The PDK used here is IHP SG13G2 with a modified .lib file: the timing, capacitance and power values were changed, while the .lef, .gds and wire RC files are unchanged. All results below are for the modified .lib, and differ from what the original PDK gives.

### config.mk
export PLATFORM = ihp-sg13g2
export DESIGN_NAME = vpu_lane_sequencer
export DESIGN_NICKNAME = d
export VERILOG_FILES = /design/src/rtl/vpu_lane_sequencer.sv
export SDC_FILE = /design/constraint.sdc
export NUM_CORES = 1
export LEC_CHECK = 0
export BUFFER_PORTS_ARGS = -buffer_cell sg13g2_buf_2
export CORE_AREA = 22 22 353 356
export CTS_BUF_LIST = sg13g2_buf_2 sg13g2_buf_4 sg13g2_buf_8
export DETAILED_ROUTE_END_ITERATION = 7
export DIE_AREA = 0 0 375 378
export GPL_ROUTABILITY_DRIVEN = 1
export LIB_FILES = /design/modified/sg13g2_stdcell_typ_1p20V_25C.lib
export SKIP_LAST_GASP = 1
export SLEW_MARGIN = 20
export SYNTH_ARGS = -nofsm -noshare
export SYNTH_HDL_FRONTEND = slang
export SYNTH_SLANG_ARGS = --single-unit
### constraint.sdc
create_clock -name clk_i -period 6.55 [get_ports clk_i]
set_input_delay 0.3275 -clock clk_i [delete_from_list [all_inputs] [get_ports clk_i]]
set_output_delay 0.3275 -clock clk_i [all_outputs]
set_load 0.005 [all_outputs]
### src/rtl/vpu_lane_sequencer.sv
// Issues one vector instruction as 64-bit beats to a single VPU lane and
// returns the lane results to the VRF through a small result FIFO.
module vpu_lane_sequencer #(
  parameter int VL_W      = 7,
  parameter int RES_DEPTH = 4
) (
  input  logic            clk_i,
  input  logic            rst_i,
  input  logic            req_valid_i,
  output logic            req_ready_o,
  input  logic            req_fu_i,
  input  logic [1:0]      req_vsew_i,
  input  logic [VL_W-1:0] req_vl_i,
  input  logic [4:0]      req_vd_i,
  output logic            lane_valid_o,
  output logic            lane_fu_o,
  output logic [1:0]      lane_vsew_o,
  output logic [VL_W-1:0] lane_beat_o,
  input  logic            lane_res_valid_i,
  input  logic            lane_res_en_i,
  input  logic [63:0]     lane_res_i,
  output logic            wb_valid_o,
  input  logic            wb_ready_i,
  output logic            wb_en_o,
  output logic [4:0]      wb_vd_o,
  output logic [VL_W-1:0] wb_beat_o,
  output logic [7:0]      wb_be_o,
  output logic [63:0]     wb_data_o,
  output logic            done_o
);

  localparam int CNT_W   = $clog2(RES_DEPTH + 1);
  localparam int PTR_W   = (RES_DEPTH > 1) ? $clog2(RES_DEPTH) : 1;
  localparam int BYTES_W = VL_W + 3;

  typedef enum logic [1:0] {
    S_IDLE,
    S_ISSUE,
    S_DRAIN,
    S_DONE
  } state_e;

  typedef struct packed {
    logic            en;
    logic [VL_W-1:0] beat;
    logic [7:0]      be;
    logic [63:0]     data;
  } res_entry_t;

  state_e state_q, state_d;

  logic            fu_q, fu_d;
  logic [1:0]      vsew_q, vsew_d;
  logic [VL_W-1:0] vl_q, vl_d;
  logic [4:0]      vd_q, vd_d;
  logic [VL_W-1:0] issue_cnt_q, issue_cnt_d;
  logic [VL_W-1:0] res_cnt_q, res_cnt_d;
  logic [VL_W-1:0] wb_cnt_q, wb_cnt_d;
  logic [CNT_W-1:0] inflight_q, inflight_d;
  logic [CNT_W-1:0] fifo_cnt_q, fifo_cnt_d;
  logic [PTR_W-1:0] wr_ptr_q, wr_ptr_d;
  logic [PTR_W-1:0] rd_ptr_q, rd_ptr_d;

  res_entry_t fifo_q [RES_DEPTH];
  res_entry_t push_entry;
  res_entry_t head;

  logic               accept;
  logic               push;
  logic               pop;
  logic               credit_ok;
  logic [CNT_W:0]     occupancy;
  logic [BYTES_W-1:0] vl_bytes;
  logic [VL_W-1:0]    nbeats;
  logic [VL_W-1:0]    last_beat;
  logic [7:0]         last_be;

  function automatic logic [PTR_W-1:0] ptr_inc(input logic [PTR_W-1:0] ptr);
    if (ptr == PTR_W'(RES_DEPTH - 1)) return '0;
    return ptr + PTR_W'(1);
  endfunction

  // Beat geometry of the latched instruction: total bytes, beat count and
  // the partial byte-enable pattern of the final beat.
  always_comb begin
    vl_bytes  = BYTES_W'(vl_q) << vsew_q;
    nbeats    = VL_W'((vl_bytes + BYTES_W'(7)) >> 3);
    last_beat = nbeats - VL_W'(1);
    last_be   = (vl_bytes[2:0] == 3'd0) ? 8'hFF : ~(8'hFF << vl_bytes[2:0]);
  end

  // Credit: every beat issued but not yet written back holds one FIFO slot.
  assign occupancy = {1'b0, inflight_q} + {1'b0, fifo_cnt_q};
  assign credit_ok = occupancy < (CNT_W + 1)'(RES_DEPTH);

  assign accept = req_valid_i && req_ready_o;
  // A VALU result may arrive with its own issue while inflight_q is still 0.
  assign push   = lane_res_valid_i && (state_q == S_ISSUE || state_q == S_DRAIN) &&
                  (inflight_q != '0 || lane_valid_o);
  assign pop    = wb_valid_o && wb_ready_i;

  // ---------------------------------------------------------------- FSM
  // NOTE: sequential blocks use non-blocking (<=) so every flop samples the
  // pre-edge value of the others; comb blocks use blocking (=).
  always_ff @(posedge clk_i or negedge rst_i) begin
    if (!rst_i) state_q <= S_IDLE;
    else        state_q <= state_d;
  end

  always_comb begin
    // NOTE: a default before the case keeps every path assigned, so no latch.
    state_d = state_q;
    case (state_q)
      S_IDLE:  if (accept) state_d = (req_vl_i == '0) ? S_DONE : S_ISSUE;
      S_ISSUE: if (issue_cnt_d == nbeats) state_d = S_DRAIN;
      S_DRAIN: if (wb_cnt_d == nbeats) state_d = S_DONE;
      S_DONE:  state_d = S_IDLE;
      default: state_d = S_IDLE;
    endcase
  end

  always_comb begin
    req_ready_o  = (state_q == S_IDLE);
    lane_valid_o = (state_q == S_ISSUE) && (issue_cnt_q < nbeats) && credit_ok;
    done_o       = (state_q == S_DONE);
  end

  // ---------------------------------------------------------- datapath
  always_comb begin
    fu_d        = fu_q;
    vsew_d      = vsew_q;
    vl_d        = vl_q;
    vd_d        = vd_q;
    issue_cnt_d = issue_cnt_q + VL_W'(lane_valid_o);
    res_cnt_d   = res_cnt_q + VL_W'(push);
    wb_cnt_d    = wb_cnt_q + VL_W'(pop);
    inflight_d  = inflight_q + CNT_W'(lane_valid_o) - CNT_W'(push);
    fifo_cnt_d  = fifo_cnt_q + CNT_W'(push) - CNT_W'(pop);
    wr_ptr_d    = push ? ptr_inc(wr_ptr_q) : wr_ptr_q;
    rd_ptr_d    = pop ? ptr_inc(rd_ptr_q) : rd_ptr_q;
    if (accept) begin
      fu_d        = req_fu_i;
      vsew_d      = req_vsew_i;
      vl_d        = req_vl_i;
      vd_d        = req_vd_i;
      issue_cnt_d = '0;
      res_cnt_d   = '0;
      wb_cnt_d    = '0;
      inflight_d  = '0;
    end
  end

  always_ff @(posedge clk_i or negedge rst_i) begin
    if (!rst_i) begin
      fu_q        <= 1'b0;
      vsew_q      <= 2'd0;
      vl_q        <= '0;
      vd_q        <= 5'd0;
      issue_cnt_q <= '0;
      res_cnt_q   <= '0;
      wb_cnt_q    <= '0;
      inflight_q  <= '0;
      fifo_cnt_q  <= '0;
      wr_ptr_q    <= '0;
      rd_ptr_q    <= '0;
    end else begin
      fu_q        <= fu_d;
      vsew_q      <= vsew_d;
      vl_q        <= vl_d;
      vd_q        <= vd_d;
      issue_cnt_q <= issue_cnt_d;
      res_cnt_q   <= res_cnt_d;
      wb_cnt_q    <= wb_cnt_d;
      inflight_q  <= inflight_d;
      fifo_cnt_q  <= fifo_cnt_d;
      wr_ptr_q    <= wr_ptr_d;
      rd_ptr_q    <= rd_ptr_d;
    end
  end

  // -------------------------------------------------------- result FIFO
  always_comb begin
    push_entry.en   = lane_res_en_i;
    push_entry.beat = res_cnt_q;
    push_entry.be   = (res_cnt_q == last_beat) ? last_be : 8'hFF;
    push_entry.data = lane_res_i;
  end

  // NOTE: storage is not reset; the count/pointers define validity and the
  // outputs below are zeroed while the FIFO is empty.
  always_ff @(posedge clk_i) begin
    if (push) fifo_q[wr_ptr_q] <= push_entry;
  end

  assign head = fifo_q[rd_ptr_q];

  always_comb begin
    wb_valid_o = (fifo_cnt_q != '0);
    wb_en_o    = wb_valid_o && head.en;
    wb_beat_o  = wb_valid_o ? head.beat : '0;
    wb_be_o    = wb_valid_o ? head.be : 8'h00;
    wb_data_o  = wb_valid_o ? head.data : 64'd0;
  end

  assign lane_fu_o   = fu_q;
  assign lane_vsew_o = vsew_q;
  assign lane_beat_o = issue_cnt_q;
  assign wb_vd_o     = vd_q;

endmodule

### ihp-sg13g2_excerpts/config.mk
# Some lines of ihp-sg13g2/config.mk
# The design's config.mk overrides what is set with ?=.
export DONT_USE_CELLS += \
sg13g2_lgcp_1 \
sg13g2_sighold \
sg13g2_slgcp_1 \
sg13g2_dfrbp_2
export MIN_ROUTING_LAYER    ?= Metal2
export MAX_ROUTING_LAYER    ?= Metal5
### ihp-sg13g2_excerpts/tech.lef
# Some lines of ihp-sg13g2/lef/sg13g2_tech.lef
LAYER Metal2
  TYPE ROUTING ;
  DIRECTION VERTICAL ;
  PITCH 0.48 ;
  WIDTH 0.20 ;
END Metal2
LAYER Metal3
  TYPE ROUTING ;
  DIRECTION HORIZONTAL ;
  PITCH 0.42 ;
  WIDTH 0.20 ;
END Metal3
LAYER Metal4
  TYPE ROUTING ;
  DIRECTION VERTICAL ;
  PITCH 0.48 ;
  WIDTH 0.20 ;
END Metal4
LAYER Metal5
  TYPE ROUTING ;
  DIRECTION HORIZONTAL ;
  PITCH 0.42 ;
  WIDTH 0.20 ;
END Metal5
# Some lines of ihp-sg13g2/lef/sg13g2_stdcell.lef
SITE CoreSite
  CLASS CORE ;
  SIZE 0.48 BY 3.78 ;
END CoreSite
### ihp-sg13g2_excerpts/setRC.tcl
# Some lines of ihp-sg13g2/setRC.tcl
# Resistance in kohm and capacitance in pF, per um of wire. Final timing uses extracted values instead.
set_layer_rc -layer Metal2 -resistance 2.53519E-03 -capacitance 1.69121E-04
set_layer_rc -layer Metal3 -resistance 1.54329E-03 -capacitance 1.82832E-04
set_layer_rc -layer Metal4 -resistance 6.31424E-04 -capacitance 1.66454E-04
set_layer_rc -layer Metal5 -resistance 6.84051E-04 -capacitance 8.57431E-05
set_wire_rc -signal -resistance 2.07259E-03 -capacitance 1.73072E-04
set_wire_rc -clock -resistance 2.48603E-03 -capacitance 1.44812E-04
### ihp-sg13g2_excerpts/modified/cells.lib
/* modified .lib (not the original values) */
/* Excerpt of the modified library that the flow read. It holds, for a selection of cell families,
   the type with the most instances after synthesis of the first run. It also covers part of the
   worst setup path after synthesis of the first run. Delay tables are given for some arcs of that
   path, cut to the rows and columns near its slews and loads. Where several tables fit an arc's
   edges, the slowest sets its delay; tables that set no delay on this path are left out. Further
   tables are examples, with their first few index points only. Everything else is left out. */
/* /design/modified/sg13g2_stdcell_typ_1p20V_25C.lib (modified) */
library (sg13g2_stdcell_typ_1p20V_25C) {
  delay_model : table_lookup;
  capacitive_load_unit (1,pf);
  leakage_power_unit : "1pW";
  time_unit : "1ns";
  voltage_unit : "1V";
  nom_voltage : 1.2;
  power_lut_template (POWER_7x7ds1) {
    variable_1 : input_transition_time;
    variable_2 : total_output_net_capacitance;
  }
  lu_table_template (TIMING_DELAY_7x7ds1) {
    variable_1 : input_net_transition;
    variable_2 : total_output_net_capacitance;
  }
  power_lut_template (passive_POWER_7x1ds1) {
    variable_1 : input_transition_time;
  }
  cell (sg13g2_a21oi_1) {
    area : 9.072;
    cell_leakage_power : 155.689;
    pin (Y) {
      direction : "output";
      function : "!((A1*A2)+B1)";
    }
    pin (A1) {
      direction : "input";
      capacitance : 0.0037674;
      rise_capacitance : 0.0037324;
      fall_capacitance : 0.0038024;
    }
    pin (A2) {
      direction : "input";
      capacitance : 0.00381186;
      rise_capacitance : 0.00386977;
      fall_capacitance : 0.00375395;
    }
    pin (B1) {
      direction : "input";
      capacitance : 0.00359786;
      rise_capacitance : 0.003686;
      fall_capacitance : 0.00350974;
    }
  }
  cell (sg13g2_a221oi_1) {
    area : 14.5152;
    pin (Y) {
      direction : "output";
      function : "!((A1*A2)+(B1*B2)+C1)";
      timing () {
        related_pin : "C1";
        timing_sense : negative_unate;
        timing_type : combinational;
        when : "(!A1 * !A2 * B1 * !B2)";
        cell_rise (TIMING_DELAY_7x7ds1) {
          index_1 ("0.0186, 0.0966");
          index_2 ("0.001, 0.0234");
          values ( \
            "0.0456266, 0.170914", \
            "0.066925, 0.195135" \
          );
        }
      }
    }
    pin (A1) {
      direction : "input";
      capacitance : 0.00370819;
      rise_capacitance : 0.00367656;
      fall_capacitance : 0.00373981;
    }
    pin (A2) {
      direction : "input";
      capacitance : 0.00375309;
      rise_capacitance : 0.00381345;
      fall_capacitance : 0.00369274;
    }
    pin (B1) {
      direction : "input";
      capacitance : 0.00365566;
      rise_capacitance : 0.00364526;
      fall_capacitance : 0.00366606;
    }
    pin (B2) {
      direction : "input";
      capacitance : 0.00377574;
      rise_capacitance : 0.00385656;
      fall_capacitance : 0.00369493;
    }
    pin (C1) {
      direction : "input";
      capacitance : 0.00356988;
      rise_capacitance : 0.00366671;
      fall_capacitance : 0.00347304;
    }
  }
  cell (sg13g2_and2_1) {
    area : 9.072;
    cell_leakage_power : 119.721;
    pin (X) {
      direction : "output";
      function : "(A*B)";
      internal_power () {
        related_pin : "B";
        rise_power (POWER_7x7ds1) {
          index_1 ("0.0186, 0.0966, 0.174");
          index_2 ("0.001, 0.0234");
          values ( \
            "0.00452938, 0.00476266", \
            "0.00438648, 0.00459531", \
            "0.00436045, 0.00453453" \
          );
        }
      }
    }
    pin (A) {
      direction : "input";
      capacitance : 0.00244086;
      rise_capacitance : 0.0024426;
      fall_capacitance : 0.00243911;
    }
    pin (B) {
      direction : "input";
      capacitance : 0.00243468;
      rise_capacitance : 0.00248592;
      fall_capacitance : 0.00238343;
    }
  }
  cell (sg13g2_and3_2) {
    area : 12.7008;
    pin (X) {
      direction : "output";
      function : "(A*B*C)";
      timing () {
        related_pin : "B";
        timing_sense : positive_unate;
        timing_type : combinational;
        cell_rise (TIMING_DELAY_7x7ds1) {
          index_1 ("0.0186, 0.0966, 0.174");
          index_2 ("0.001, 0.0468, 0.078");
          values ( \
            "0.136836, 0.23735, 0.28846", \
            "0.17355, 0.274512, 0.325883", \
            "0.202811, 0.305437, 0.357026" \
          );
        }
      }
    }
    pin (A) {
      direction : "input";
      capacitance : 0.00245228;
      rise_capacitance : 0.0024487;
      fall_capacitance : 0.00245586;
    }
    pin (B) {
      direction : "input";
      capacitance : 0.002423;
      rise_capacitance : 0.002468;
      fall_capacitance : 0.00237801;
    }
    pin (C) {
      direction : "input";
      capacitance : 0.00242673;
      rise_capacitance : 0.00248252;
      fall_capacitance : 0.00237093;
    }
  }
  cell (sg13g2_buf_1) {
    area : 7.2576;
    cell_leakage_power : 119.142;
    pin (X) {
      direction : "output";
      function : "A";
    }
    pin (A) {
      direction : "input";
      capacitance : 0.00285187;
      rise_capacitance : 0.00288884;
      fall_capacitance : 0.0028149;
    }
  }
  cell (sg13g2_buf_8) {
    area : 23.5872;
    pin (X) {
      direction : "output";
      function : "A";
      timing () {
        related_pin : "A";
        timing_sense : positive_unate;
        timing_type : combinational;
        cell_rise (TIMING_DELAY_7x7ds1) {
          index_1 ("0.0186, 0.0966");
          index_2 ("0.001, 0.1872, 0.312");
          values ( \
            "0.0536356, 0.123563, 0.165675", \
            "0.0899314, 0.160987, 0.202956" \
          );
        }
      }
    }
    pin (A) {
      direction : "input";
      capacitance : 0.0107929;
      rise_capacitance : 0.0109732;
      fall_capacitance : 0.0106126;
    }
  }
  cell (sg13g2_dfrbpq_1) {
    area : 48.9888;
    cell_leakage_power : 648.355;
    pin (Q) {
      direction : "output";
      function : "IQ";
      timing () {
        related_pin : "CLK";
        timing_sense : non_unate;
        timing_type : rising_edge;
        cell_fall (TIMING_DELAY_7x7ds1) {
          index_1 ("0.0186, 0.0966, 0.174");
          index_2 ("0.001, 0.0234, 0.039");
          values ( \
            "0.137314, 0.186115, 0.216921", \
            "0.170786, 0.219699, 0.250627", \
            "0.193288, 0.242175, 0.273069" \
          );
        }
      }
    }
    pin (CLK) {
      direction : "input";
      capacitance : 0.00407143;
      rise_capacitance : 0.00436494;
      fall_capacitance : 0.00372899;
      internal_power () {
        rise_power (passive_POWER_7x1ds1) {
          index_1 ("0.0186, 0.0966");
          values ( \
            "0.00916884, 0.00884821" \
          );
        }
      }
    }
    pin (D) {
      direction : "input";
      capacitance : 0.00208684;
      rise_capacitance : 0.00207201;
      fall_capacitance : 0.00210169;
    }
    pin (RESET_B) {
      direction : "input";
      capacitance : 0.00747739;
      rise_capacitance : 0.00749199;
      fall_capacitance : 0.00746522;
    }
    ff (IQ,IQN) {
      clear : "RESET_B'";
      clocked_on : "CLK";
      next_state : "D";
    }
  }
  cell (sg13g2_inv_1) {
    area : 5.4432;
    cell_leakage_power : 86.3144;
    pin (Y) {
      direction : "output";
      function : "!(A)";
      timing () {
        related_pin : "A";
        timing_sense : negative_unate;
        timing_type : combinational;
        cell_rise (TIMING_DELAY_7x7ds1) {
          index_1 ("0.0186, 0.0966");
          index_2 ("0.001, 0.0234, 0.039");
          values ( \
            "0.0193308, 0.0798031, 0.120449", \
            "0.0374434, 0.119736, 0.162001" \
          );
        }
      }
    }
    pin (A) {
      direction : "input";
      capacitance : 0.00398576;
      rise_capacitance : 0.00405769;
      fall_capacitance : 0.00391384;
    }
  }
  cell (sg13g2_mux2_1) {
    area : 18.144;
    cell_leakage_power : 226.632;
    pin (X) {
      direction : "output";
      function : "(!S*A0)+(S*A1)";
      timing () {
        related_pin : "S";
        timing_sense : negative_unate;
        timing_type : combinational;
        when : "(A0 * !A1)";
        cell_fall (TIMING_DELAY_7x7ds1) {
          index_1 ("0.0186, 0.0966, 0.174");
          index_2 ("0.001, 0.0234");
          values ( \
            "0.148309, 0.219012", \
            "0.184031, 0.254657", \
            "0.206795, 0.277294" \
          );
        }
      }
      internal_power () {
        related_pin : "S";
        rise_power (POWER_7x7ds1) {
          index_1 ("0.0186, 0.0966, 0.174");
          index_2 ("0.001, 0.0234, 0.039");
          values ( \
            "0.00508299, 0.00529613, 0.00531153", \
            "0.00503184, 0.00523417, 0.00526687", \
            "0.00501437, 0.00517705, 0.00521154" \
          );
        }
      }
    }
    pin (A0) {
      direction : "input";
      capacitance : 0.00289177;
      rise_capacitance : 0.00293593;
      fall_capacitance : 0.0028476;
    }
    pin (A1) {
      direction : "input";
      capacitance : 0.00299999;
      rise_capacitance : 0.00304398;
      fall_capacitance : 0.00295601;
    }
    pin (S) {
      direction : "input";
      capacitance : 0.00525232;
      rise_capacitance : 0.00530045;
      fall_capacitance : 0.00520419;
    }
  }
  cell (sg13g2_nand2_1) {
    area : 7.2576;
    cell_leakage_power : 63.3716;
    pin (Y) {
      direction : "output";
      function : "!(A*B)";
      timing () {
        related_pin : "A";
        timing_sense : negative_unate;
        timing_type : combinational;
        cell_fall (TIMING_DELAY_7x7ds1) {
          index_1 ("0.0186, 0.0966, 0.174");
          index_2 ("0.001, 0.0234");
          values ( \
            "0.022009, 0.0906237", \
            "0.0386398, 0.120887", \
            "0.0480141, 0.146875" \
          );
        }
      }
    }
    pin (A) {
      direction : "input";
      capacitance : 0.00305909;
      rise_capacitance : 0.0031033;
      fall_capacitance : 0.00301487;
    }
    pin (B) {
      direction : "input";
      capacitance : 0.00315681;
      rise_capacitance : 0.00328179;
      fall_capacitance : 0.00303181;
    }
  }
  cell (sg13g2_nor2_1) {
    area : 7.2576;
    cell_leakage_power : 63.0219;
    pin (Y) {
      direction : "output";
      function : "!(A+B)";
      timing () {
        related_pin : "B";
        timing_sense : negative_unate;
        timing_type : combinational;
        cell_fall (TIMING_DELAY_7x7ds1) {
          index_1 ("0.0186, 0.0966");
          index_2 ("0.001, 0.0234");
          values ( \
            "0.0179897, 0.0604673", \
            "0.0354211, 0.0982204" \
          );
        }
      }
    }
    pin (A) {
      direction : "input";
      capacitance : 0.00380085;
      rise_capacitance : 0.00376523;
      fall_capacitance : 0.00383647;
    }
    pin (B) {
      direction : "input";
      capacitance : 0.00364882;
      rise_capacitance : 0.00374096;
      fall_capacitance : 0.00355668;
    }
  }
  cell (sg13g2_o21ai_1) {
    area : 9.072;
    cell_leakage_power : 101.312;
    pin (Y) {
      direction : "output";
      function : "!((A1+A2)*B1)";
      timing () {
        related_pin : "A1";
        timing_sense : negative_unate;
        timing_type : combinational;
        cell_rise (TIMING_DELAY_7x7ds1) {
          index_1 ("0.0186, 0.0966");
          index_2 ("0.001, 0.0234, 0.039");
          values ( \
            "0.0601573, 0.201264, 0.297886", \
            "0.0858135, 0.230429, 0.327305" \
          );
        }
      }
    }
    pin (A1) {
      direction : "input";
      capacitance : 0.00360756;
      rise_capacitance : 0.00370667;
      fall_capacitance : 0.00350844;
    }
    pin (A2) {
      direction : "input";
      capacitance : 0.00357444;
      rise_capacitance : 0.00377447;
      fall_capacitance : 0.00337442;
    }
    pin (B1) {
      direction : "input";
      capacitance : 0.0034343;
      rise_capacitance : 0.00353059;
      fall_capacitance : 0.00333801;
    }
  }
  cell (sg13g2_or3_1) {
    area : 12.7008;
    cell_leakage_power : 136.554;
    pin (X) {
      direction : "output";
      function : "(A+B+C)";
      timing () {
        related_pin : "C";
        timing_sense : positive_unate;
        timing_type : combinational;
        cell_rise (TIMING_DELAY_7x7ds1) {
          index_1 ("0.0966, 0.174");
          index_2 ("0.001, 0.0234");
          values ( \
            "0.0722648, 0.124541", \
            "0.0900276, 0.143228" \
          );
        }
      }
    }
    pin (A) {
      direction : "input";
      capacitance : 0.00316496;
      rise_capacitance : 0.00317787;
      fall_capacitance : 0.00315207;
    }
    pin (B) {
      direction : "input";
      capacitance : 0.00308371;
      rise_capacitance : 0.00312854;
      fall_capacitance : 0.00303887;
    }
    pin (C) {
      direction : "input";
      capacitance : 0.00293176;
      rise_capacitance : 0.00304926;
      fall_capacitance : 0.00281427;
    }
  }
  cell (sg13g2_tiehi) {
    area : 7.2576;
    cell_leakage_power : 50.5175;
    pin (L_HI) {
      direction : "output";
      function : "1";
    }
  }
  cell (sg13g2_xnor2_1) {
    area : 14.5152;
    cell_leakage_power : 223.982;
    pin (Y) {
      direction : "output";
      function : "!(A^B)";
      timing () {
        related_pin : "A";
        timing_sense : non_unate;
        timing_type : combinational;
        cell_rise (TIMING_DELAY_7x7ds1) {
          index_1 ("0.0186, 0.0966, 0.174");
          index_2 ("0.001, 0.0234, 0.039");
          values ( \
            "0.0353575, 0.12117, 0.179626", \
            "0.0532596, 0.142079, 0.200771", \
            "0.0643807, 0.160139, 0.219338" \
          );
        }
      }
    }
    pin (A) {
      direction : "input";
      capacitance : 0.00820781;
      rise_capacitance : 0.00825627;
      fall_capacitance : 0.00815936;
    }
    pin (B) {
      direction : "input";
      capacitance : 0.00742893;
      rise_capacitance : 0.00746003;
      fall_capacitance : 0.00739783;
    }
  }
}
(results with the modified .lib)
# Use of the excerpt's cells after synthesis of the first run
[synth_cell_usage]
columns = ["lib_cell", "n", "total_area_um2"]
rows = [
  ["dfrbpq_1", 364, 17831.9],
  ["mux2_1", 305, 5533.9],
  ["and2_1", 90, 816.5],
  ["nand2_1", 67, 486.3],
  ["nor2_1", 60, 435.5],
  ["buf_1", 59, 428.2],
  ["o21ai_1", 58, 526.2],
  ["xnor2_1", 27, 391.9],
  ["a21oi_1", 25, 226.8],
  ["buf_8", 24, 566.1],
  ["inv_1", 23, 125.2],
  ["a221oi_1", 8, 116.1],
  ["or3_1", 5, 63.5],
  ["and3_2", 1, 12.7],
  ["tiehi", 1, 7.3],
  ["other types (23)", 240, 4954.7],
  ["total", 1357, 32522.7],
]

# Slew, load and delay along the worst setup path after synthesis of the first run
# Ideal clock, no wire load.
[synth_path_start]
kind = "register to register"
launch_clock_arrival_ns = 0.0000
[synth_path_arcs]
columns = ["lib_cell", "pins", "edge_in_out", "input_slew_ns", "output_load_pF", "arc_delay_ns", "t_out_ns"]
rows = [
  ["dfrbpq_1", "CLK to Q", "rise to fall", 0.0000, 0.0156, 0.1612, 0.1612],
  ["buf_8", "A to X", "fall to fall", 0.0502, 0.0249, 0.0831, 0.2443],
  ["buf_8", "A to X", "fall to fall", 0.0249, 0.0371, 0.0756, 0.3199],
  ["nor2b_1", "B_N to Y", "fall to fall", 0.0284, 0.0035, 0.0566, 0.3765],
  ["a221oi_1", "C1 to Y", "fall to rise", 0.0224, 0.0034, 0.0599, 0.4364],
  ["buf_2", "A to X", "rise to rise", 0.0840, 0.0154, 0.1054, 0.5418],
  ["and3_2", "B to X", "rise to rise", 0.0434, 0.0049, 0.1570, 0.6987],
  ["buf_4", "A to X", "rise to rise", 0.0426, 0.0179, 0.0936, 0.7923],
  ["nand2_1", "A to Y", "rise to fall", 0.0346, 0.0112, 0.0579, 0.8502],
  ["xnor2_1", "A to Y", "fall to rise", 0.0575, 0.0088, 0.0748, 0.9250],
  ["buf_4", "A to X", "rise to rise", 0.0683, 0.0441, 0.1277, 1.0527],
  ["nor2_1", "B to Y", "rise to fall", 0.0589, 0.0038, 0.0335, 1.0862],
  ["a21oi_1", "A2 to Y", "fall to rise", 0.0364, 0.0219, 0.1387, 1.2249],
  ["a21oi_2", "A1 to Y", "rise to fall", 0.1542, 0.0158, 0.0880, 1.3128],
  ["o21ai_1", "A1 to Y", "fall to rise", 0.0642, 0.0151, 0.1652, 1.4780],
  ["or3_1", "C to X", "rise to rise", 0.1655, 0.0110, 0.1117, 1.5898],
  ["buf_8", "A to X", "rise to rise", 0.0455, 0.0707, 0.0925, 1.6822],
  ["buf_8", "A to X", "rise to rise", 0.0470, 0.0752, 0.0949, 1.7771],
  ["buf_16", "A to X", "rise to rise", 0.0492, 0.0530, 0.0778, 1.8550],
  ["mux2_1", "S to X", "rise to fall", 0.0273, 0.0021, 0.1558, 2.0107],
]
[synth_capture]
arrival_time_ns = 2.0107
required_ns = 6.4396
path_slack_ns = 4.4289

(results with the modified .lib)
==> metrics, run 1 <==
largest net degree at the start of global routing=9; RR Endpoint=fifo_q[0][42]$_DFFE_PP_; Fin Clk Skew=approximately 0.015 ns; static leakage=between 4000 and 5000 nW; Mapped Cells=1357; commonest cells after routing, fill and taps aside=dfrbpq_1 (364), tiehi (316), mux2_1 (305); Peak supply drop=2.35 mV; post-synthesis mux area share=26.5%; # Taps=0; PD cells=230 nW/um^2; Worst-Margin Slew=0.463 ns; n_diodes=0; gr usage total=5.52%; Critical Path End=fifo_q[0][42]$_DFFE_PP_; first-pass GRT wire length=about 92 mm; Core ar.=110000 sq um; post-synthesis register bit count=364; Post-DRT Antenna Nets=0; Setup-failing EPs final=0; Mapped Area=32500 sq um; Resize count post-CTS=0; cts bufs inserted=55; crit-path max cell delay=roughly 0.30 ns; Synth Warn #=1; Chip Width=375 um; Compound-Gate Fraction of Synth Area=3.36%; initial antenna violation count=0; Max Slew Vio Count=0; CP arrival=3.80 ns; CP Cell Sequence=buf_1, nand3b_1, a221oi_1, and3_2, a21o_1, nand3_1, a22oi_1, nand3_1, a21oi_2, o21ai_1, buf_1, nor3_2, buf_1, buf_1, buf_1, mux2_1; CTS tree=built; fin nets=between 1500 and 2000; flop-to-flop setup slack=2.96 ns; post-synthesis xor/xnor area fraction=1.96%; status=finished clean; cell mode on critical path=buf_1; Max H-tree Level=3; Worst Setup SP=vl_q[2]$_DFFE_PN0P_; max-fanout violation count=0; CTS max path bufs=3; drt wl/cell=31.3 um; CP Class=reg2reg; Setup crit start kind=flip-flop; area grow syn2layout=14.3%; RSZ-0062 raised after global routing=false; Max Freq=278 MHz; grt ovf=0; Placed Area=between 30000 and 40000 sq um; most common cell after layout, fill and taps aside=dfrbpq_1; clock transition at the registers of the reported paths=0.03 ns; Final min period=3.59 ns; Starting Density=29.6%; Reg2Reg Depth=16; I/O Pins=roughly 180; Simple-Gate Fraction of Synth Area=8.24%; Max-slew headroom=81.5%; Critical Path Slowest Stage Cell=buf_1; 1st-iter DRT viols=319; Cell variety after synth=38; # hold bufs at CTS=0; Detailed Place HPWL=46.6 mm; Final Hold Viols=0; largest family of logic cells by synthesized area=multiplexers; Seq/Total Area, Yosys=54.8%; final period utilization=54.9%; CP endpoint kind=flip-flop; input/output buffers=183; Root Driver=buf_8; postcts setup bufs=0; clk sinks=364; Clock Latency Late Sink=approximately 0.33 ns; DIE HEIGHT=378 um; vias in the first global route=12500; Vias/cell=5.77; FF-to-FF Start=vl_q[2]$_DFFE_PN0P_; final setup TNS=0 ns; router iterations before antenna repair=4; detailed-route wire length=approximately 60 mm; area of the die=around 140000 sq um; Max Cap Viol=0; Final GP Congestion=around 0.54; CP Max Fanout=8; # DRC=0; share of layout cells above drive strength 1=13.4%; Mean Syn Cell Area=24.0 sq um; Rows=just under 90; via count=11000; Hold WC Path Type=in2reg; Critical Path RT=6.76 ns; final instance area=37200 sq um
[power by group]
part	switching (mW)	internal, mW	total, mW
logic	1.74	1.36	3.10
registers	0.428	3.73	4.16
clock network	0.702	0.601	1.31
total	2.87	5.69	8.57
[worst min path at each step]
stage	cells past startpoint	endpoint	slack, ns	start
6_report	3	lane_vsew_o[1]$_DFFE_PN0P_	0.15	req_vsew_i[1]
5_1_grt	3	lane_vsew_o[1]$_DFFE_PN0P_	0.09	req_vsew_i[1]
3_3_place_gp	2	fifo_q[2][76]$_DFFE_PP_	0.24	fifo_q[2][76]$_DFFE_PP_
2_1_floorplan	2	fifo_q[1][65]$_DFFE_PP_	0.23	fifo_q[1][65]$_DFFE_PP_
4_1_cts	3	lane_vsew_o[1]$_DFFE_PN0P_	0.1	req_vsew_i[1]
3_5_place_dp	2	fifo_q[2][69]$_DFFE_PP_	0.24	fifo_q[2][69]$_DFFE_PP_
[layout make-up]
| cell class | count | area, sq um |
|---|---|---|
| Inverter | 23 | 125 |
| Timing Repair Buffer | 307 | 2560 |
| Clock inverter | 3 | 18.1 |
| Clock buffer | 57 | 1340 |
| Tie cell | 316 | 2290 |
| Fill cell | 6889 | 72800 |
| Multi-Input combinational cell | 844 | 13000 |
| Sequential cell | 364 | 17800 |
[critical path, delay by kind of cell (launching register included)]
| family | cells | cell delay, ns |
|---|---|---|
| mux | 1 | 0.22 |
| buf+inv | 5 | 1.17 |
| simple gates | 5 | 1.05 |
| compound gates | 5 | 0.83 |
| flops | 1 | 0.20 |
[logic make-up after synthesis]
logic type                Yosys count
buffers and inverters             148
other                               1
and+or+nand+nor                   303
muxes                             387
xor gates and xnor gates           44
DFF                               364
AOI/OAI and AO/OA                 110
[synthesized netlist by cell type]
cell	number	area share [%]
nor2_2	2	0.067
and4_1	1	0.045
o21ai_1	58	1.6
buf_1	59	1.3
xor2_1	17	0.76
a22oi_1	11	0.37
nand2_2	1	0.033
nand2_1	67	1.5
nor3_1	7	0.20
nor4_1	7	0.23
tiehi	1	0.022
xnor2_1	27	1.2
and2_1	90	2.5
buf_16	1	0.14
buf_8	24	1.7
or3_1	5	0.20
or2_1	5	0.14
a221oi_1	8	0.36
nor2_1	60	1.3
nand2b_1	9	0.25
nor3_2	2	0.10
and3_1	2	0.078
buf_4	24	1.1
mux4_1	79	9.3
mux2_1	305	17
a21oi_2	2	0.089
inv_1	23	0.38
nor2b_1	6	0.17
a21oi_1	25	0.70
nand4_1	7	0.23
nor4_2	5	0.33
nand3_1	21	0.59
nand3b_1	5	0.20
mux2_2	3	0.18
buf_2	17	0.47
and3_2	1	0.039
dfrbpq_1	364	55
a21o_1	6	0.23
[stage by stage]
stage          util (%)  hold slack, ns  worst slack (ns)  total power, mW  std cells
2_1_floorplan         -           0.230              4.43             6.35       1672
3_3_place_gp       32.6           0.238              3.00             7.27       1854
3_5_place_dp       32.6           0.241              2.87             7.36       1854
4_1_cts            33.8          0.0981              2.84             8.68       1914
5_1_grt            33.8          0.0903              2.58             9.13       1914
6_report           33.8           0.151              2.96             8.57       1914
[sequential cells by signal (all words and copies together) (netlist names)]
name         cells
vl_q             7
res_cnt_q        7
wb_vd_o          5
wr_ptr_q         2
wb_cnt_q         7
fifo_cnt_q       3
lane_beat_o      7
lane_fu_o        1
state_q          2
fifo_q         316
lane_vsew_o      2
inflight_q       3
rd_ptr_q         2
[layer usage]
metal / global-route usage, % / wire length, um / part of all wire [%]
Metal5: 0 / 0 / 0
Metal2: 12.2 / 29700 / 49
Metal4: 0.0209 / 397 / 0.66
Metal3: 10.0 / 29900 / 50
(Power assumes the default switching activity.)
==> inputs of run 2 (changes only) <==
- clock period: 6.55 -> 3.15 ns (I/O delays scaled with it)
(results with the modified .lib)
==> run 2 against run 1 <==
Critical path depth is the same. Routed wire length increased by 1.0%. Non-clock buffer count increased by 35. Utilization is 0.47 points higher. Clock power increased by 110%. Via count rose by 1.8%. Cell count up 1.8%. Sequential power grew 110%. Combinational power rose by 110%. Die area did not move.
==> metrics, run 2 (same netlist as run 1, synthesis figures left out) <==
Fill cells=6867 (was 6889); Sw Ratio=33.4% (was 33.5%); clock network fraction of design power=15.2% (about the same); Root Driver=buf_8 (unchanged); most common cell after layout, fill and taps aside=dfrbpq_1 (unchanged); share of layout cells above drive strength 1=14.1% (was 13.4%); CTS tree=built (unchanged); clk sinks=364 (unchanged); hold_sp=lane_res_i[58] (was req_vsew_i[1]); CP arrival=3.06 ns (was 3.80 ns); crit-path max cell delay=0.30 ns (about the same); 1st-iter DRT viols=403 (was 319); Max Slew Vio Count=0 (unchanged); CTS max path bufs=3 (unchanged); static leakage=4230 nW (was 4250 nW); WHS Path Cells=2 (was 3); via count=11200 (was 11000); Comb pwr share=36.4% (was 36.2%); Core ar.=110000 sq um (unchanged); grt ovf=0 (unchanged); CP Cell Sequence=buf_1, nand3b_1, a221oi_1, and3_1, xor2_1, nor2_1, o21ai_1, nand3_1, a21oi_2, o21ai_1, nor3_2, buf_8, buf_1, buf_1, nor2_1, a21oi_1 (was buf_1, nand3b_1, a221oi_1, and3_2, a21o_1, nand3_1, a22oi_1, nand3_1, a21oi_2, o21ai_1, buf_1, nor3_2, buf_1, buf_1, buf_1, mux2_1); input/output buffers=183 (unchanged); CP top delay family=simple AND/OR/NAND/NOR gates (was buffers and inverters); Setup-failing EPs final=0 (unchanged); RSZ-0062 raised after global routing=false (unchanged); DIE HEIGHT=378 um (unchanged); Max Cap Viol=0 (unchanged); final setup TNS=0 ns (unchanged); Max-slew headroom=83.1% (was 81.5%); commonest cells after routing, fill and taps aside=dfrbpq_1 (364), tiehi (316), mux2_1 (305) (unchanged); FF-to-FF Start=vl_q[3]$_DFFE_PN0P_ (was vl_q[2]$_DFFE_PN0P_); Vias/cell=5.77 (about the same); Max Freq=352 MHz (was 278 MHz); Critical Path RT=3.37 ns (was 6.76 ns); area of the die=142000 sq um (unchanged); # Taps=0 (unchanged); initial antenna violation count=0 (unchanged); Post-DRT Antenna Nets=0 (unchanged); Hold WC Path Type=in2reg (unchanged); max FFs per register=316 (unchanged); router iterations before antenna repair=4 (unchanged); Clock Latency Late Sink=0.32 ns (was 0.33 ns); clock transition at the registers of the reported paths=0.04 ns (was 0.03 ns); cts bufs inserted=55 (unchanged); PD cells=475 nW/um^2 (was 230 nW/um^2); I/O Pins=184 (unchanged); Final Hold Viols=0 (unchanged); routed length on Metal3=30.1 mm (was 29.9 mm); Max H-tree Level=3 (unchanged); Final min period=2.84 ns (was 3.59 ns); # DRC=0 (unchanged); CP endpoint kind=flip-flop (unchanged); Peak supply drop=6.72 mV (was 2.35 mV); vias in the first global route=12700 (was 12500); Worst Hold End=fifo_q[2][58]$_DFFE_PP_ (was lane_vsew_o[1]$_DFFE_PN0P_); Reg2Reg Depth=16 (unchanged); first-pass GRT wire length=92.3 mm (was 91.9 mm); Setup crit start kind=flip-flop (unchanged); drt wl/cell=31.1 um (was 31.3 um); Final GP Congestion=0.542 (was 0.544); Worst Path Buf+Inv=4 (was 5); largest net degree at the start of global routing=9 (unchanged); Psw=5.97 mW (was 2.87 mW); flop-to-flop setup slack=0.31 ns (was 2.96 ns); Metal4 Routed Length=418 um (was 397 um); RR Endpoint=fifo_q[0][67]$_DFFE_PP_ (was fifo_q[0][42]$_DFFE_PP_); max-fanout violation count=0 (unchanged); Fin Clk Skew=0.0121 ns (was 0.0147 ns); fin nets=2031 (was 1996); final period utilization=90.3% (was 54.9%); Metal2 WL=29.9 mm (was 29.7 mm); gr usage total=5.54% (was 5.52%); Final Total Pwr=17.9 mW (was 8.57 mW); CP Max Fanout=8 (unchanged); Worst-Margin Slew=0.424 ns (was 0.463 ns); Resize count post-CTS=0 (unchanged); cell mode on critical path=buf_1 (unchanged); n_diodes=0 (unchanged); Rows=88 (unchanged); Starting Density=29.6% (unchanged); Chip Width=375 um (unchanged); area of the multi-input gates=13000 sq um (unchanged); detailed-route wire length=60.6 mm (was 59.9 mm); CP Depth=16 (unchanged); Critical Path Slowest Stage Cell=and3_1 (was buf_1); Pint=11.9 mW (was 5.69 mW); Detailed Place HPWL=47.1 mm (was 46.6 mm); area grow syn2layout=15.9% (was 14.3%); register area=17800 sq um (unchanged); Biggest register=fifo_q (unchanged); Sequential Power Share=48.4% (was 48.6%); status=finished clean (unchanged); CP Class=reg2reg (unchanged)
-- run 2: cell count changes in the layout (fill, tap and decap cells not counted) --
cell | previous run | this run
inv_1 | 25 | 24
dlygate4sd3_1 | 0 | 17
inv_2 | 1 | 0
buf_2 | 183 | 193
buf_4 | 0 | 6
buf_8 | 57 | 60
-- run 2: routing by layer --
layer,up-vias,part of all wire (%),GRT usage [%]
Metal5,-,0.12,0
Metal2,5111,49,12.1
Metal3,77,50,10.2
Metal1,6052,-,-
Metal4,4,0.69,0
-- run 2: worst max path at each step --
| stage | startpoint | slack, ns | to |
|---|---|---|---|
| after floorplan | lane_vsew_o[1]$_DFFE_PN0P_ | 1.03 | fifo_q[1][72]$_DFFE_PP_ |
| after global placement | vl_q[3]$_DFFE_PN0P_ | 0.32 | fifo_q[3][32]$_DFFE_PP_ |
| after detailed placement | vl_q[3]$_DFFE_PN0P_ | 0.27 | fifo_q[0][70]$_DFFE_PP_ |
| after CTS | vl_q[3]$_DFFE_PN0P_ | 0.25 | fifo_q[0][70]$_DFFE_PP_ |
| after global routing | vl_q[3]$_DFFE_PN0P_ | 0.002 | fifo_q[0][70]$_DFFE_PP_ |
| final | vl_q[3]$_DFFE_PN0P_ | 0.31 | fifo_q[0][67]$_DFFE_PP_ |
-- run 2: layout make-up --
| class | count | area share [%] |
|---|---|---|
| Inverter | 23 | 0.332 |
| Tie cell | 316 | 6.08 |
| Timing Repair Buffer | 342 | 8.12 |
| Multi-Input combinational cell | 844 | 34.5 |
| Clock buffer | 58 | 3.63 |
| Sequential cell | 364 | 47.3 |
| Clock inverter | 1 | 0.0144 |
-- run 2: power by group through the flow --
stage	sequential (mW)	clock, mW	combinational, mW
after floorplan	8.32	0	4.87
after global placement	8.67	0	6.52
after detailed placement	8.75	0	6.62
after CTS	8.70	2.76	6.69
after global routing	8.85	2.94	7.32
final	8.67	2.72	6.51
-- run 2: metrics by stage --
| stage | instance area (sq um) | worst slack [ns] | utilization, % | std cells | hold WS, ns |
|---|---|---|---|---|---|
| final | 37700 | 0.306 | 34.3 | 1948 | 0.0563 |
| after global routing | 37700 | 0.00168 | 34.3 | 1948 | 0.000628 |
| after CTS | 37700 | 0.252 | 34.2 | 1944 | 0.00177 |
| after detailed placement | 36000 | 0.272 | 32.8 | 1870 | 0.242 |
| after global placement | 36000 | 0.323 | 32.8 | 1870 | 0.237 |
| after floorplan | 34800 | 1.03 | - | 1672 | 0.230 |
-- run 2: what timing repair did --
item / in CTS / in global routing
setup buffers: 0 / 2
hold buffers: 15 / 2
setup endpoints to repair: 0 / 4
endpoints found under the hold margin: 15 / 3
-- run 2: worst reg2reg max path: stages, from the launching register on --
cell and delay (ns):
dfrbpq_1 0.16, buf_1 0.16, nand3b_1 0.10, a221oi_1 0.25, and3_1 0.30, xor2_1 0.22, nor2_1 0.08, o21ai_1 0.09
nand3_1 0.16, a21oi_2 0.16, o21ai_1 0.14, nor3_2 0.21, buf_8 0.15, buf_1 0.22, buf_1 0.23, nor2_1 0.06
a21oi_1 0.05
==> inputs of run 3 (changes only) <==
- CORE_AREA: 22 22 353 356 -> 22 22 292 295
- DIE_AREA: 0 0 375 378 -> 0 0 314 317
- PLACE_DENSITY: default -> 0.67
(results with the modified .lib)
==> run 3 against run 2 <==
Setup slack got worse by 0.019 ns. Sequential power is essentially flat. Utilization increased by 17 points. First-iteration DRC count fell by 3.5%. Cell count is 0.15% lower. Non-clock buffer count decreased by 3. Critical path depth shrank 1. Register-to-register slack lost 0.02 ns.
==> metrics, run 3 (same netlist as run 1, synthesis figures left out) <==
CP arrival=3.07 ns (was 3.06 ns); Sw Ratio=33.1% (was 33.4%); initial antenna violation count=0 (unchanged); Peak supply drop=8.02 mV (was 6.72 mV); Final Total Pwr=17.8 mW (was 17.9 mW); Vias/cell=5.73 (was 5.77); input/output buffers=183 (unchanged); n_diodes=0 (unchanged); Max-slew headroom=83.5% (was 83.1%); Max Slew Vio Count=0 (unchanged); I/O Pins=184 (unchanged); Final min period=2.86 ns (was 2.84 ns); Critical Path RT=3.36 ns (was 3.37 ns); share of layout cells above drive strength 1=14.0% (was 14.1%); largest net degree at the start of global routing=9 (unchanged); 1st-iter DRT viols=389 (was 403); clk sinks=364 (unchanged); Final Hold Viols=0 (unchanged); first-pass GRT wire length=88.2 mm (was 92.3 mm); drt wl/cell=29.6 um (was 31.1 um); Max H-tree Level=3 (unchanged); Detailed Place HPWL=44.4 mm (was 47.1 mm); area grow syn2layout=15.6% (was 15.9%); final period utilization=90.9% (was 90.3%); # DRC=0 (unchanged); static leakage=2260 nW (was 4230 nW); via count=11100 (was 11200); CP Max Fanout=8 (unchanged); CP endpoint kind=flip-flop (unchanged); clock transition at the registers of the reported paths=0.04 ns (about the same); Comb pwr share=36.0% (was 36.4%); router iterations before antenna repair=4 (unchanged); Setup-failing EPs final=0 (unchanged); Biggest register=fifo_q (unchanged); CTS max path bufs=3 (unchanged); postcts setup bufs=0 (unchanged); grt ovf=0 (unchanged); Hold WC Path Type=in2reg (unchanged); detailed-route wire length=57.5 mm (was 60.6 mm); DP Cell Count=1872 (was 1870); Final Non-Filler Cells=1945 (was 1948); Fin Clk Skew=0.0198 ns (was 0.0121 ns); DIE HEIGHT=317 um (was 378 um); CTS tree=built (unchanged); final instance area=37600 sq um (was 37700 sq um); area of the die=99500 sq um (was 142000 sq um); clock network fraction of design power=15.2% (about the same); commonest cells after routing, fill and taps aside=dfrbpq_1 (364), tiehi (316), mux2_1 (305) (unchanged); Starting Density=44.3% (was 29.6%); vias in the first global route=12500 (was 12700); fin nets=2028 (was 2031); most common cell after layout, fill and taps aside=dfrbpq_1 (unchanged); Post-DRT Antenna Nets=0 (unchanged); max FFs per register=316 (unchanged); Hold Worst Slack=0.0410 ns (was 0.0563 ns); Placed Area=36000 sq um (about the same); # Taps=0 (unchanged); Psw=5.89 mW (was 5.97 mW); CP Class=reg2reg (unchanged); Clock Latency Late Sink=0.33 ns (was 0.32 ns); max-fanout violation count=0 (unchanged); Rows=72 (was 88); Root Driver=buf_8 (unchanged); Max Freq=349 MHz (was 352 MHz); Setup crit start kind=flip-flop (unchanged); Sequential Power Share=48.8% (was 48.4%); RSZ-0062 raised after global routing=false (unchanged); Worst-Margin Slew=0.415 ns (was 0.424 ns); Max Cap Viol=0 (unchanged); Final GP Congestion=0.526 (was 0.542); PD cells=473 nW/um^2 (was 475 nW/um^2); cts bufs inserted=55 (unchanged); gr usage total=7.44% (was 5.54%); Chip Width=314 um (was 375 um); final setup TNS=0 ns (unchanged); Core ar.=73400 sq um (was 110000 sq um); Pint=11.9 mW (about the same); status=finished clean (unchanged)
run 3: per-layer routing:
layer	share of wire, %	track usage, %	up-vias	routed length [um]
Metal5	0.0087	0	-	5
Metal4	0.39	0	2	225
Metal3	46	12.4	50	26300
Metal2	54	17.9	5049	30900
Metal1	-	-	6045	-
run 3: layout make-up:
type / instances / area (sq um)
Sequential cell: 364 / 17800
Inverter: 23 / 125
Multi-Input combinational cell: 844 / 13000
Clock inverter: 1 / 5.44
Clock buffer: 58 / 1370
Tie cell: 316 / 2290
Timing Repair Buffer: 339 / 2960
Fill cell: 3958 / 35800
run 3: worst paths after layout:
kind / startpoint / to / slack (ns) / depth (start not counted)
max: vl_q[1]$_DFFE_PN0P_ / fifo_q[3][19]$_DFFE_PP_ / 0.29 / 15
min: req_fu_i / lane_fu_o$_DFFE_PN0P_ / 0.04 / 2
max reg2reg: vl_q[1]$_DFFE_PN0P_ / fifo_q[3][19]$_DFFE_PP_ / 0.29 / 15
min reg2reg: fifo_q[2][70]$_DFFE_PP_ / fifo_q[2][70]$_DFFE_PP_ / 0.25 / 2
max in group asynchronous: rst_i / wb_cnt_q[0]$_DFF_PN0_ / 2.22 / 4
min in group asynchronous: rst_i / res_cnt_q[6]$_DFF_PN0_ / 0.06 / 1
run 3: power groups by stage:
stage / clock network, mW / logic (mW) / registers, mW
2_1_floorplan: 0 / 4.87 / 8.32
3_3_place_gp: 0 / 6.38 / 8.70
3_5_place_dp: 0 / 6.48 / 8.76
4_1_cts: 2.74 / 6.54 / 8.71
5_1_grt: 2.89 / 7.14 / 8.86
6_report: 2.70 / 6.41 / 8.68
run 3: timing repair:
item,in CTS,in global routing
endpoints found under the hold margin,13,1
gates resized for setup,0,0
hold buffers,13,1
run 3: worst max-delay path: stages, from the launching register on:
cell	delay (ns)
dfrbpq_1	0.24
buf_1	0.17
nor2b_1	0.05
a221oi_1	0.18
and3_2	0.28
a21o_1	0.09
nand3_1	0.25
a22oi_1	0.12
nand3_1	0.17
a21oi_2	0.19
nor2_1	0.08
nor2_2	0.08
nand3_1	0.20
buf_2	0.19
buf_1	0.23
mux2_1	0.21
run 3: per-stage QoR:
step	setup slack (ns)	utilization, %
floorplan	1.03	-
global placement	0.392	49.0
detailed placement	0.321	49.0
CTS	0.296	51.2
global route	0.0758	51.2
finish	0.287	51.2
